==> config.mk <==
export PLATFORM = ihp-sg13g2
export DESIGN_NAME = l2_cacheline_adapter_flat
export DESIGN_NICKNAME = d
export VERILOG_FILES = /design/src/rtl/l2_cacheline_adapter_pkg.sv /design/src/rtl/l2_cacheline_adapter_if.sv /design/src/rtl/l2_cacheline_adapter.sv /design/src/flat_wrapper.sv
export SDC_FILE = /design/constraint.sdc
export NUM_CORES = 1
export LEC_CHECK = 0
export BUFFER_PORTS_ARGS = -buffer_cell sg13g2_buf_2
export CAP_MARGIN = 5
export CORE_UTILIZATION = 42
export CTS_CLUSTER_DIAMETER = 40
export CTS_CLUSTER_SIZE = 7
export DETAILED_ROUTE_END_ITERATION = 10
export GPL_TIMING_DRIVEN = 0
export MAX_ROUTING_LAYER = Metal4
export PLACE_DENSITY = 0.75
export SETUP_SLACK_MARGIN = 0.3
export SLEW_MARGIN = 5
export SYNTH_ARGS = -nofsm -noshare
export SYNTH_HDL_FRONTEND = slang
export SYNTH_SLANG_ARGS = --single-unit
==> constraint.sdc <==
create_clock -name clk -period 1.26 [get_ports clk]
set_clock_uncertainty 0.1 [all_clocks]
set_input_delay 0.189 -clock clk [delete_from_list [all_inputs] [get_ports clk]]
set_output_delay 0.189 -clock clk [all_outputs]
set_load 0.005 [all_outputs]
==> src/rtl/l2_cacheline_adapter_pkg.sv <==
// Shared types and geometry for the L2 line <-> 64-bit burst adapter.
package l2_adapter_pkg;

  localparam int S_OFFSET  = 5;
  localparam int S_LINE    = 256;
  localparam int S_BURST   = 64;
  localparam int NUM_BEATS = S_LINE / S_BURST;

  typedef enum logic [1:0] {
    IDLE,
    RD,
    WR,
    DONE
  } state_e;

  typedef logic [1:0] beat_t;

  // A line viewed as beats; beat k occupies bits [64*k+63 : 64*k].
  typedef logic [NUM_BEATS-1:0][S_BURST-1:0] line_t;

  localparam beat_t LAST_BEAT = beat_t'(NUM_BEATS - 1);

  function automatic logic [31:0] lineAlign(input logic [31:0] addr);
    logic [31:0] aligned;
    aligned = addr;
    aligned[S_OFFSET-1:0] = '0;
    return aligned;
  endfunction

endpackage

==> src/rtl/l2_cacheline_adapter_if.sv <==
// L2-side line handshake plus memory-side burst bus, named from the adapter's view.
interface l2_cacheline_adapter_if;
  import l2_adapter_pkg::*;

  logic [31:0]        address_i;
  logic [S_LINE-1:0]  line_i;
  logic [S_LINE-1:0]  line_o;
  logic               read_i;
  logic               write_i;
  logic               resp_o;
  logic [31:0]        address_o;
  logic [S_BURST-1:0] burst_i;
  logic [S_BURST-1:0] burst_o;
  logic               read_o;
  logic               write_o;
  logic               resp_i;

  modport slave (
    input  address_i, line_i, read_i, write_i, burst_i, resp_i,
    output line_o, resp_o, address_o, burst_o, read_o, write_o
  );

  modport master (
    output address_i, line_i, read_i, write_i, burst_i, resp_i,
    input  line_o, resp_o, address_o, burst_o, read_o, write_o
  );

endinterface

==> src/rtl/l2_cacheline_adapter.sv <==
// Turns L2 line reads/writebacks into 4-beat 64-bit memory bursts with a single resp pulse back to L2.
module l2_cacheline_adapter
  import l2_adapter_pkg::*;
(
  input logic                    clk,
  input logic                    rst,
  l2_cacheline_adapter_if.slave  bus
);

  state_e       state_q;
  beat_t        beat_q;
  logic [31:0]  addr_q;
  line_t        wrLine_q;
  line_t        rdLine_q;
  logic         read_q;
  logic         write_q;
  logic         resp_q;

  // Outputs are registered alongside the state so read_o/write_o track the upcoming state.
  always_ff @(posedge clk or negedge rst) begin
    if (!rst) begin
      state_q  <= IDLE;
      beat_q   <= '0;
      addr_q   <= '0;
      wrLine_q <= '0;
      rdLine_q <= '0;
      read_q   <= 1'b0;
      write_q  <= 1'b0;
      resp_q   <= 1'b0;
    end else begin
      unique case (state_q)
        IDLE: begin
          if (bus.write_i || bus.read_i) begin
            addr_q   <= lineAlign(bus.address_i);
            wrLine_q <= bus.line_i;
            beat_q   <= '0;
            if (bus.write_i) begin
              state_q <= WR;
              write_q <= 1'b1;
            end else begin
              state_q <= RD;
              read_q  <= 1'b1;
            end
          end
        end
        RD: begin
          if (bus.resp_i) begin
            rdLine_q[beat_q] <= bus.burst_i;
            if (beat_q == LAST_BEAT) begin
              state_q <= DONE;
              read_q  <= 1'b0;
              resp_q  <= 1'b1;
            end else begin
              beat_q <= beat_q + beat_t'(1);
            end
          end
        end
        WR: begin
          if (bus.resp_i) begin
            if (beat_q == LAST_BEAT) begin
              state_q <= DONE;
              write_q <= 1'b0;
              resp_q  <= 1'b1;
            end else begin
              beat_q <= beat_q + beat_t'(1);
            end
          end
        end
        DONE: begin
          // Requests are deliberately not sampled here so a still-held request is not replayed.
          resp_q  <= 1'b0;
          state_q <= IDLE;
        end
        default: state_q <= IDLE;
      endcase
    end
  end

  assign bus.address_o = addr_q;
  assign bus.read_o    = read_q;
  assign bus.write_o   = write_q;
  assign bus.resp_o    = resp_q;
  assign bus.line_o    = rdLine_q;
  assign bus.burst_o   = write_q ? wrLine_q[beat_q] : '0;

endmodule

==> src/flat_wrapper.sv <==
// flat-port wrapper written by rule: the top's interface ports become plain ports
module l2_cacheline_adapter_flat import l2_adapter_pkg::*;
  (clk, rst, bus_address_i, bus_line_i, bus_read_i, bus_write_i, bus_burst_i, bus_resp_i, bus_line_o, bus_resp_o, bus_address_o, bus_burst_o, bus_read_o, bus_write_o);
  l2_cacheline_adapter_if bus_i ();
  input logic clk;
  input logic rst;
  input wire logic [$bits(bus_i.address_i)-1:0] bus_address_i;
  input wire logic [$bits(bus_i.line_i)-1:0] bus_line_i;
  input wire logic [$bits(bus_i.read_i)-1:0] bus_read_i;
  input wire logic [$bits(bus_i.write_i)-1:0] bus_write_i;
  input wire logic [$bits(bus_i.burst_i)-1:0] bus_burst_i;
  input wire logic [$bits(bus_i.resp_i)-1:0] bus_resp_i;
  output wire logic [$bits(bus_i.line_o)-1:0] bus_line_o;
  output wire logic [$bits(bus_i.resp_o)-1:0] bus_resp_o;
  output wire logic [$bits(bus_i.address_o)-1:0] bus_address_o;
  output wire logic [$bits(bus_i.burst_o)-1:0] bus_burst_o;
  output wire logic [$bits(bus_i.read_o)-1:0] bus_read_o;
  output wire logic [$bits(bus_i.write_o)-1:0] bus_write_o;
  assign bus_i.address_i = bus_address_i;
  assign bus_i.line_i = bus_line_i;
  assign bus_i.read_i = bus_read_i;
  assign bus_i.write_i = bus_write_i;
  assign bus_i.burst_i = bus_burst_i;
  assign bus_i.resp_i = bus_resp_i;
  assign bus_line_o = bus_i.line_o;
  assign bus_resp_o = bus_i.resp_o;
  assign bus_address_o = bus_i.address_o;
  assign bus_burst_o = bus_i.burst_o;
  assign bus_read_o = bus_i.read_o;
  assign bus_write_o = bus_i.write_o;
  l2_cacheline_adapter u_core (.clk(clk), .rst(rst), .bus(bus_i));
endmodule
* Yosys cells after proc, flatten, opt, wreduce, memory -nomap -nowiden
Index checks and enable logic that the tools add are counted.
Cells by class: order comparisons 2, add/subtract/negate cells 1, reduce and logical (&&, ||, !) cells 15, equality and inequality tests 14, muxes and demuxes 26
Operator list (number):
- bitwise mux 256 bit | 1
- two-way mux 64 bit | 3
- binary-select mux 64 bit (select 2 bit) | 1
- demux 64 bit (select 2 bit) | 1
- two-way mux 2 bit | 7
- != test 2 x 1 -> 1 bit (second input constant) | 5
- != test 2 bit (second input constant) | 5
- AND reduction 5 bit | 2
- two-way mux 1 bit | 8
- nonzero test 2 bit | 4
- equality test 2 bit (second input constant) | 3
- one-hot mux 1 bit (2 select lines) | 3
- one-hot mux 2 bit (3 select lines) | 1
- AND reduction 3 bit | 2
- one-hot mux 2 bit (2 select lines) | 1
- AND reduction 2 bit | 2
- AND reduction 4 bit | 1
- less-than comparator 2 x 3 -> 1 bit (second input constant) | 1
- adder 2 x 1 -> 2 bit (second input constant) | 1
- equality test 2 x 1 -> 1 bit (second input constant) | 1
- >= comparator 2 x 1 -> 1 bit (second input constant) | 1
- zero test 2 bit | 1
- OR reduction 2 bit | 1
- logical AND 1 bit | 1
- logical OR 1 bit | 1
Word-level totals: bits in registers 546, bits of input ports 357, word-level logic and storage cells 72, output and inout bits 355

* Logic depth before layout (Yosys ltp)
Gate-level depths: netlist (run 1).
depth in word-level cells 5, mapped depth 8, gate-level depth less buffers 4

* Worst setup path before layout (run 1)
OpenSTA, ideal clock, no wires.
path kind flip-flop to output port, start register u_core.beat_q[1], end output port bus_burst_o[14], data arrival time 889 ps, data required time 971 ps, buffers on the path 3, cell stages (with the launch flop) 6, setup slack 82 ps, path through dfrbpq_1 buf_8 buf_4 buf_4 mux4_1 and2_1
On the way: longest elaborated chain between the ends 3
RTL lines:
- start: declaration | line l2_cacheline_adapter.sv:11 | beat_t beat_q;
- start signal: assignment | line l2_cacheline_adapter.sv:54 | beat_q <= beat_q + beat_t'(1);
- start signal: assignment | line l2_cacheline_adapter.sv:65 | beat_q <= beat_q + beat_t'(1);
- binary-select mux 64 bit (select 2 bit) | line l2_cacheline_adapter.sv:84 | assign bus.burst_o = write_q ? wrLine_q[beat_q] : '0;
- two-way mux 64 bit (implied by the code) | line l2_cacheline_adapter.sv:84
- two-way mux 64 bit | line l2_cacheline_adapter.sv:84
- end: declaration | line flat_wrapper.sv:16 | output wire logic [$bits(bus_i.burst_o)-1:0] bus_burst_o;
Every way passes these cells. The select of a mux whose other input is x is not followed.

* Worst setup path in the final report (run 1)
start register u_core.beat_q[1], end register u_core.write_q, in the netlist u_core.bus.write_o
On the way: longest elaborated chain between the ends 3
RTL lines:
- equality test 2 bit | line l2_cacheline_adapter.sv:60 | if (beat_q == LAST_BEAT) begin
- != test 2 x 1 -> 1 bit (no source line)
- AND reduction 5 bit (no source line)
- end signal: assignment | line l2_cacheline_adapter.sv:28 | write_q <= 1'b0;
- end signal: assignment | line l2_cacheline_adapter.sv:39 | write_q <= 1'b1;
- end signal: assignment | line l2_cacheline_adapter.sv:62 | write_q <= 1'b0;
- end: declaration | line l2_cacheline_adapter.sv:16 | logic write_q;
Every way passes these cells. A chain may end at the register's enable or synchronous reset.

==> results.md, run 1 <==
- Outcome: complete, but fails checks
- Failing checks: fanout limit, setup timing
- CP Buf/Inv Count: 13
- Hold Startpoint: bus_resp_i
- Placed instance area: ~0.05 mm²
- Final setup fails: approximately 500
- Clock buffer count from CTS: approximately 120
- Initial Util: between 40% and 50%
- Switching power: between 0.02 and 0.025 W
- Most common cell in the netlist: dfrbpq_1
- Synth cell types: 25
- Fmax: ~0.59 GHz
- GRT Util Overall: about 19%
- Fill count: approximately 3600
- Max Root-Sink Buffers: 3
- Synthesis-stage register bit count: about 550
- 1st-pass router iterations: 5
- Final WL: between 100000 and 150000 µm
- R2R Setup Slk: -0.44 ns
- Synthesized area: about 0.042 mm²
- Drc violations: 0
- WP data required: approximately 1.4 ns
- Seq pwr share: 42.9%
- Hold WS: 0.0460 ns
- R2R cell count: 17
- Clock-pin slew on the worst setup and hold paths: ~0.02 ns
- Core Region: 0.0989 mm²
- Row count: 83
- Worst setup startpoint: u_core.beat_q[1]
- Sw Ratio: around 24%
- Slew @ Worst Pin: 0.328 ns
- Clock sink count: approximately 550
- CP dominant cell by count: buf_1
- Top FF cell, synth: dfrbpq_1
- Post-Syn Instances: about 1300
- Setup slack at placement: -1.02 ns
- Global route total overflow: 0
- Relative slew margins: between 80 and 90%
- Worst hold path class: input pin to register
- Final Cycle Share: 135%
- CP top delay family: buffers and inverters
- Vias/cell: 6.87
- Sequential share of the synthesized area: between 60 and 70%
- Critical path launch point type: register
- FF-to-FF Start: u_core.beat_q[1]
- Number of port buffers: 700
- CTS root buffer: buf_16
- Fraction of layout cells with a size suffix above 1: 38.6%
- Number of global-route vias before repair: about 20000
- Largest net degree at the start of global routing: 17
- Die Span X: between 300 and 400 µm
- TNS Setup: -78.63 ns
- Crit. End Element: register
- Worst skew pair latency: 0.34 ns
- Post-synth top area cell: dfrbpq_1
- First-pass GRT wire length: ~190000 µm
- Power per Cell Area: between 1000 and 1500 mW/mm²
- Max FO, Critical Path: 3
- Die H: between 300 and 400 µm
- # IOs: slightly above 700
- Leakage power: 2990 nW
- Sequence of cells on the critical path: buf_8, buf_2, nand3_1, buf_1, buf_1, buf_1, buf_1, buf_1, buf_1, buf_1, buf_1, buf_1, buf_1, buf_2, nand2b_1, nand2_1, a21oi_1
- Worst ir drop on vdd: between 15 and 20 mV
- Final Hold Fails: 0
- Critical path's slowest cell: dfrbpq_1
- Hold Crit Depth: 4
- Combinational Power Share: between 30% and 40%
- DIE AREA: 0.123 mm²
- Tmin final: 1.70 ns
- Final Net Count: slightly above 3000
- GR peak layer: Metal2
- Slowest stage delay, CP: between 0.15 and 0.2 ns
- Metal3 Use GR: a little under a quarter
- Crit path depth: 17
- Metal2 Track Usage GR: around 33%
- Top cells by count, synth: 546 x dfrbpq_1, 539 x mux2_1, 64 x and2_1, 64 x mux4_1, 57 x buf_8
- Yosys top cell area share: between 60% and 70%
- Post-DRT Antenna Nets: 0
- WP data arrival: between 1.5 and 2 ns
- Placer congestion estimate: 0.861
- Clock power frac: 25.5%
- TritonCTS clock tree: built
- Avg Inst Size Synth: roughly 31 µm²
- PnR worst setup slack: -0.440 ns
- Post-route cell area: ~0.066 mm²
- GRT Metal4 Usage: less than 1%
- Final HPWL DP: between 90000 and 100000 µm
- Htree depth: 4
- Initial antenna violation count: 0
- Yosys warns: 1
- Max cap viols: 0
- Via count: about 19000
- Worst setup path category: register to register
- P&R area growth vs syn: 57.8%
- Leading post-synthesis cells by cell area: dfrbpq_1 64%, mux2_1 23%, mux4_1 5.8%
- Diodes inserted: 0
- Slew Limit Fails: 0
- Unrepaired setup endpoints after global routing: true
- N_taps: 0
- DRT iter0 DRCs: 1717
- Internal power: around 0.070 W
- Routed len/inst: 51.7 µm
- Max-fanout violation count: 1
==> layer usage <==
| layer | up-vias | wire length (µm) | part of all wire [%] |
|---|---|---|---|
| Metal5 | - | 0 | 0 |
| Metal4 | 0 | 7250 | 5.0 |
| Metal3 | 1015 | 67400 | 46 |
| Metal2 | 10000 | 71300 | 49 |
| Metal1 | 8327 | - | - |
==> power by group through the flow <==
stage	sequential (W)	combinational, W	clock [W]
CTS	0.0387	0.0254	0.0230
detailed placement	0.0388	0.0228	0
floorplan	0.0377	0.0135	0
finish	0.0396	0.0291	0.0235
global route	0.0400	0.0300	0.0241
global placement	0.0391	0.0216	0
==> final cells by class <==
class / count / area [µm²] / area share, %
multi-input cells: 700 / 13200 / 19.9
clock inverters: 39 / 274 / 0.414
clock buffers: 150 / 6430 / 9.73
inverters: 3 / 16.3 / 0.0247
flip-flops and latches: 546 / 26700 / 40.5
plain buffers: 94 / 2860 / 4.33
repair buffers: 1284 / 16600 / 25.1
tie cells: 5 / 36.3 / 0.0549
==> sequential cells by signal, summed over array words and instances (netlist names) <==
register              flops
u_core.bus.read_o         1
u_core.state_q            2
u_core.bus.line_o       256
u_core.wrLine_q         256
u_core.bus.resp_o         1
u_core.bus.address_o     27
u_core.beat_q             2
u_core.bus.write_o        1
==> metrics by stage <==
step	total power, W	instances	utilization [%]
after floorplan	0.0512	1348	-
after global placement	0.0608	2048	49.3
after detailed placement	0.0615	2223	50.5
after CTS	0.0872	2801	65.2
after global routing	0.0941	2821	66.8
final	0.0922	2821	66.8
==> worst min-delay path, stage by stage <==
cell and delay, ns:
buf_8 0.06, o21ai_1 0.06, a21oi_1 0.07, a22oi_1 0.07
==> repair_timing <==
item	CTS	global route
gates cloned	0	0
hold buffers	350	0
setup buffers	39	20
resized for setup	216	143
endpoints found under the setup margin	1330	1318
pin swaps	12	10
hold endpoints to repair	544	0
==> placed cells by master, fill, tap and decap left out, types with 6 or more instances in the layout <==
cell,Yosys,layout
buf_16,8,225
a21oi_1,7,7
dlygate4sd3_1,0,350
inv_4,0,6
buf_4,7,9
and2_1,64,55
and2_2,0,9
inv_2,0,16
mux2_1,539,539
buf_2,8,713
buf_1,14,128
dfrbpq_1,546,545
buf_8,57,103
mux4_1,64,64
inv_1,3,20
==> logic make-up (layout without fill, tap and decap cells) <==
logic type	Yosys count	in the layout	share of synthesized area (%)
other	1	5	0.0173
AOI/OAI and AO/OA	10	10	0.221
buffers and inverters	97	1570	4.77
xor gates and xnor gates	1	1	0.0346
and+or+nand+nor	86	86	1.94
muxes	603	603	29.2
DFF	546	546	63.8
==> final timing paths <==
| path | to |
|---|---|
| worst max-delay path | u_core.bus.write_o |
| worst min register to register | u_core.bus.read_o |
| worst min-delay path | u_core.beat_q[0] |
| max in group asynchronous | u_core.wrLine_q[117] |
| worst max register to register | u_core.bus.write_o |
| min in group asynchronous | u_core.bus.line_o[194] |
Power figures use the tool's default switching activity.
==> run 2, diff against run 1 <==
--- a/config.mk
+++ b/config.mk
@@ -14,6 +14,7 @@
 export GPL_TIMING_DRIVEN = 0
 export MAX_ROUTING_LAYER = Metal4
 export PLACE_DENSITY = 0.75
+export RECOVER_POWER = 100
 export SETUP_SLACK_MARGIN = 0.3
 export SLEW_MARGIN = 5
 export SYNTH_ARGS = -nofsm -noshare
==> results.md, run 2 (synthesis results as in run 1) <==
- DIE AREA: 0.123 mm² (unchanged)
- Final WL: 146000 µm (-0.25%)
- Fmax: 0.580 GHz (-1.4%)
- Max-fanout violation count: 1 (unchanged)
- Final Util: 66.3% (-0.58 points)
- P&R area growth vs syn: 56.5%
- WP data arrival: 1.84 ns (+0.03 ns)
- Seq. cell area: 0.0267 mm² (unchanged)
- PnR worst setup slack: -0.464 ns (-0.0240 ns)
- TNS Setup: -150.04 ns (-71.41 ns)
- Worst ir drop on vdd: 18.0 mV (+0.87%)
- Worst setup path category: register to register
- Worst hold path class: input pin to register
- 1st-pass router iterations: 5 (unchanged)
- Fraction of layout cells with a size suffix above 1: 28.2% (-10 points)
- Max FO, Critical Path: 8 (+5)
- Max cap viols: 0 (unchanged)
- Final Hold Fails: 0 (unchanged)
- Unrepaired setup endpoints after global routing: true
- Core Region: 0.0989 mm² (unchanged)
- Crit. End Element: register
- Slew @ Worst Pin: 0.350 ns (+0.0219 ns)
- FF-to-FF Start: u_core.state_q[0]
- Initial antenna violation count: 0 (unchanged)
- CP top delay family: buffers and inverters
- GRT Util Overall: 19.3% (unchanged)
- Routed length on Metal2: 71300 µm (about the same)
- Power per Cell Area: 1390 mW/mm² (-0.23%)
- Clock buffer count from CTS: 119 (unchanged)
- Metal4 WL post-DR: 7080 µm (-2.3%)
- Routed len/inst: 51.6 µm (-0.25%)
- Final HPWL DP: 90400 µm (unchanged)
- Final setup fails: 831 (+65%)
- Via count: 19300 (-0.33%)
- TritonCTS clock tree: built
- Slowest stage delay, CP: 0.29 ns (+0.11 ns)
- Footprint of the multi-input gates: 0.0132 mm² (about the same)
- Final Cycle Share: 137% (+1.9 points)
- Vias/cell: 6.85 (-0.33%)
- Final Net Count: 3110 (unchanged)
- R2R cell count: 8 (-9)
- Placed instance area: 0.0500 mm² (unchanged)
- Metal3 routed WL: 67200 µm (-0.34%)
- Worst skew pair latency: 0.34 ns (about the same)
- CTS root buffer: buf_16
- Fill count: 3800 (+6.0%)
- Largest net degree at the start of global routing: 17 (unchanged)
- Drc violations: 0 (unchanged)
- Critical path's slowest cell: buf_1
- Htree depth: 4 (unchanged)
- Failing checks: fanout limit, setup timing
- CP Buf/Inv Count: 5 (-8)
- Relative slew margins: 86.1% (-0.87 points)
- Number of port buffers: 700 (unchanged)
- Slew Limit Fails: 0 (unchanged)
- R2R Setup Slk: -0.46 ns (-0.02 ns)
- Critical path launch point type: register
- Commonest non-fill, non-tap cells in the layout: 545 x dfrbpq_1, 539 x mux2_1, 423 x buf_2, 421 x buf_1, 350 x dlygate4sd3_1
- DRT iter0 DRCs: 1664 (-3.1%)
- Tmin final: 1.72 ns (+0.0240 ns)
- WP data required: 1.37 ns (about the same)
- Diodes inserted: 0 (unchanged)
- # IOs: 712 (unchanged)
- First-pass GRT wire length: 190000 µm (unchanged)
- Worst setup startpoint: u_core.state_q[0]
- Hold Crit Depth: 4 (unchanged)
- Hold Startpoint: bus_resp_i
- Post-route cell area: 0.0655 mm² (-0.86%)
- Die H: 351 µm (unchanged)
- Initial Util: 42.3% (unchanged)
- RR Endpoint: u_core.wrLine_q[230]
- Max Root-Sink Buffers: 3 (unchanged)
- Clock-pin slew on the worst setup and hold paths: 0.03 ns (about the same)
- Global route total overflow: 0 (unchanged)
- Row count: 83 (unchanged)
- Number of global-route vias before repair: 19700 (unchanged)
- Clock sink count: 546 (unchanged)
- Sequence of cells on the critical path: buf_8, nor2_2, nor2b_1, buf_1, buf_16, buf_8, buf_1, mux2_1
- Die Span X: 351 µm (unchanged)
- Post-DRT Antenna Nets: 0 (unchanged)
- Outcome: complete, but fails checks
- Leakage power: 2980 nW (-0.41%)
- Commonest non-fill, non-tap cell in the layout: dfrbpq_1
- Placer congestion estimate: 0.861 (unchanged)
- WHS Endpoint: u_core.beat_q[0]
- N_taps: 0 (unchanged)
## run 2: cell count changes in the layout (fill, tap and decap cells not counted)
cell / previous run / this run
buf_4: 9 / 8
buf_1: 128 / 421
nor2b_1: 2 / 3
buf_2: 713 / 423
nor2b_2: 1 / 0
buf_8: 103 / 101
## run 2: metrics by stage
stage          hold slack, ns  setup slack, ns  instances  total power [W]
6_report               0.0469           -0.464       2821           0.0912
3_3_place_gp            0.191            -6.08       2048           0.0608
5_1_grt                0.0268           -0.534       2821           0.0931
2_1_floorplan           0.186            0.125       1348           0.0512
4_1_cts               0.00687           -0.449       2801           0.0872
3_5_place_dp            0.195            -1.02       2223           0.0615
## run 2: repair_timing
action | 4_1_cts | 5_1_grt
resized for setup | 216 | 143
setup buffers | 39 | 20
hold buffers | 350 | 0
hold endpoints to repair | 544 | 0
setup endpoints to repair | 1330 | 1318
pin swaps | 12 | 10
## run 2: how the worst max path moves through the flow
stage | to | cells past startpoint
final | u_core.wrLine_q[230] | 8
after detailed placement | bus_burst_o[57] | 8
after floorplan | u_core.wrLine_q[27] | 8
after CTS | bus_burst_o[45] | 8
after global placement | u_core.bus.line_o[145] | 1
after global routing | u_core.bus.write_o | 17
## run 2: layout make-up
cell class,instances,area share (%)
buffer,94,4.32
clock buffer,150,9.82
clock inverter,39,0.418
inverter,3,0.0249
multi-input combinational,700,20.1
sequential,546,40.8
tie,5,0.0554
timing repair buffer,1284,24.5
## run 2: worst register-to-register path: stages (launching register included)
cell and delay (ns):
dfrbpq_2 0.18, buf_8 0.08, nor2_2 0.07, nor2b_1 0.13, buf_1 0.23, buf_16 0.17, buf_8 0.09, buf_1 0.29
mux2_1 0.28
## run 2: layer usage
metal	vias up	part of all wire, %	track usage (%)
Metal5	-	0	-
Metal4	0	4.9	0.547
Metal3	961	46	23.6
Metal2	10000	49	32.7
Metal1	8318	-	-
## run 2: power by group
part           switching [W]  total (W)  internal, W
Sequential           0.00404     0.0395       0.0355
Clock                0.00709     0.0235       0.0164
Combinational         0.0112     0.0282       0.0170
==> run 3, diff against run 2 <==
--- a/config.mk
+++ b/config.mk
@@ -5,15 +5,15 @@
 export SDC_FILE = /design/constraint.sdc
 export NUM_CORES = 1
 export LEC_CHECK = 0
-export BUFFER_PORTS_ARGS = -buffer_cell sg13g2_buf_2
 export CAP_MARGIN = 5
 export CORE_UTILIZATION = 42
 export CTS_CLUSTER_DIAMETER = 40
 export CTS_CLUSTER_SIZE = 7
 export DETAILED_ROUTE_END_ITERATION = 10
+export DONT_BUFFER_PORTS = 1
 export GPL_TIMING_DRIVEN = 0
 export MAX_ROUTING_LAYER = Metal4
-export PLACE_DENSITY = 0.75
+export PLACE_DENSITY = 0.66
 export RECOVER_POWER = 100
 export SETUP_SLACK_MARGIN = 0.3
 export SLEW_MARGIN = 5
==> results.md, run 3 (synthesis results as in run 1) <==
- Outcome: complete, but fails checks
- Failing checks: hold timing, fanout limit, setup timing
- Routed len/inst: 57.2 µm (+11%)
- Clock sink count: 546 (unchanged)
- Clock buffer count from CTS: 121 (+1.7%)
- Final WL: 116000 µm (-20%)
- Fill count: 4072 (+7.2%)
- Final Net Count: 2316 (-26%)
- GRT Util Overall: 15.5% (-3.8 points)
- Metal4 WL post-DR: 2220 µm (-69%)
- Hold WS: -0.139 ns (-0.186 ns)
- Leakage power: 3280 nW (+10%)
- # IOs: 712 (unchanged)
- Metal2 Track Usage GR: 24.3% (-8.4 points)
- Tmin final: 1.62 ns (-0.108 ns)
- Final Hold Fails: 22 (+22)
- Max cap viols: 0 (unchanged)
- DRT iter0 DRCs: 816 (-51%)
- 1st-pass router iterations: 5 (unchanged)
- WP data required: 0.97 ns (-0.40 ns)
- Worst skew pair latency: 0.35 ns (about the same)
- WP data arrival: 1.33 ns (-0.51 ns)
- Die H: 351 µm (unchanged)
- Post-DRT Antenna Nets: 0 (unchanged)
- Worst hold path class: input pin to asynchronous set/reset pin
- Drc violations: 0 (unchanged)
- Number of global-route vias before repair: 15400 (-22%)
- Initial Util: 42.3% (unchanged)
- GR peak layer: Metal2
- Final HPWL DP: 78200 µm (-14%)
- CTS root buffer: buf_16
- Unrepaired setup endpoints after global routing: true
- P&R area growth vs syn: 42.0%
- GRT Metal4 Usage: 0.185% (-0.36 points)
- Placer congestion estimate: 0.823 (-4.4%)
- Max Root-Sink Buffers: 3 (unchanged)
- PnR worst setup slack: -0.356 ns (+0.108 ns)
- TritonCTS clock tree: built
- Fraction of layout cells with a size suffix above 1: 21.2% (-7.0 points)
- Worst setup path category: register to primary output
- Max-fanout violation count: 4 (+3)
- Final Cycle Share: 128% (-8.6 points)
- Commonest non-fill, non-tap cell in the layout: dfrbpq_1
- Number of port buffers: 0 (-100%)
- DIE AREA: 0.123 mm² (unchanged)
- Placed instance area: 0.0429 mm² (-14%)
- N_taps: 0 (unchanged)
- Die Span X: 351 µm (unchanged)
- Global route total overflow: 0 (unchanged)
- Largest net degree at the start of global routing: 547 (+530)
- Critical path launch point type: register
- Routed length on Metal2: 55500 µm (-22%)
- Worst ir drop on vdd: 21.7 mV (+21%)
- Diodes inserted: 0 (unchanged)
- Relative slew margins: 63.7% (-22 points)
- Row count: 83 (unchanged)
- Max FO, Critical Path: 8 (unchanged)
- Metal3 routed WL: 58700 µm (-13%)
- Via count: 14200 (-26%)
- Clock-pin slew on the worst setup and hold paths: 0.02 ns (about the same)
- Initial antenna violation count: 0 (unchanged)
- Crit. End Element: primary output
- Slew Limit Fails: 0 (unchanged)
- Post-route cell area: 0.0595 mm² (-9.2%)
- Final setup fails: 445 (-46%)
- Htree depth: 4 (unchanged)
- Slew @ Worst Pin: 0.910 ns (+0.560 ns)
- Core Region: 0.0989 mm² (unchanged)
- Vias/cell: 6.99 (+2.1%)
- First-pass GRT wire length: 151000 µm (-21%)
- Power per Cell Area: 1460 mW/mm² (+4.6%)
- TNS Setup: -63.76 ns (+86.28 ns)
- Metal3 Use GR: 20.8% (-2.8 points)
- Commonest non-fill, non-tap cells in the layout: 546 x dfrbpq_1, 539 x mux2_1, 350 x dlygate4sd3_1, 238 x buf_16, 91 x buf_8
- Fmax: 0.619 GHz (+6.7%)
[run 3: worst max-delay path, stage by stage, from the launching register on]
cell and delay, ns:
dfrbpq_1 0.25, buf_2 0.13, buf_2 0.10, buf_8 0.10
buf_2 0.10, buf_4 0.14, and2_2 0.17
[run 3: final timing paths]
| path | startpoint | endpoint | slack (ns) | cells after the start |
|---|---|---|---|---|
| setup reg to reg | u_core.beat_q[1] | u_core.bus.line_o[148] | -0.24 | 11 |
| hold reg to reg | u_core.wrLine_q[211] | u_core.wrLine_q[211] | 0.21 | 1 |
| max in group asynchronous | rst | u_core.wrLine_q[68] | 0.03 | 1 |
| hold / removal | rst | u_core.bus.address_o[15] | -0.14 | 0 |
| min in group clk | bus_resp_i | u_core.bus.resp_o | 0.11 | 6 |
| setup / recovery | u_core.bus.write_o | bus_burst_o[27] | -0.36 | 6 |
[run 3: per-stage QoR]
stage	std cells	util, %	total power (W)	worst slack, ns
5_1_grt	2036	60.1	0.0888	-0.453
2_1_floorplan	1348	-	0.0512	0.125
3_3_place_gp	1348	42.8	0.0559	-0.225
4_1_cts	1989	58.0	0.0829	-0.391
3_5_place_dp	1425	43.4	0.0569	-0.968
6_report	2036	60.1	0.0866	-0.356
[run 3: cell type report]
type	count	area, µm²	share of cell area, %
Inverter	3	20.0	0.0335
Multi-Input combinational cell	700	13200	22.2
Sequential cell	546	26700	45.0
Buffer	94	2760	4.64
Clock inverter	53	359	0.604
Timing Repair Buffer	488	9880	16.6
Tie cell	5	36.3	0.0610
Clock buffer	147	6450	10.8
[run 3: layer usage]
| layer | share of wire (%) | vias up |
|---|---|---|
| Metal5 | 0 | - |
| Metal4 | 1.9 | 0 |
| Metal3 | 50 | 241 |
| Metal2 | 48 | 7287 |
| Metal1 | - | 6711 |
[run 3: report_power, final]
part	switching, W	internal [W]	total, W
logic	0.00749	0.0152	0.0227
registers	0.00498	0.0355	0.0405
clock network	0.00686	0.0165	0.0234
[run 3: repair_timing]
| action | in CTS | in global routing |
|---|---|---|
| setup buffers | 32 | 24 |
| pin swaps | 20 | 13 |
| setup endpoints to repair | 837 | 850 |
| gates cloned | 0 | 2 |
| resized for setup | 245 | 158 |
| endpoints found under the hold margin | 545 | 92 |
| hold buffers | 332 | 18 |
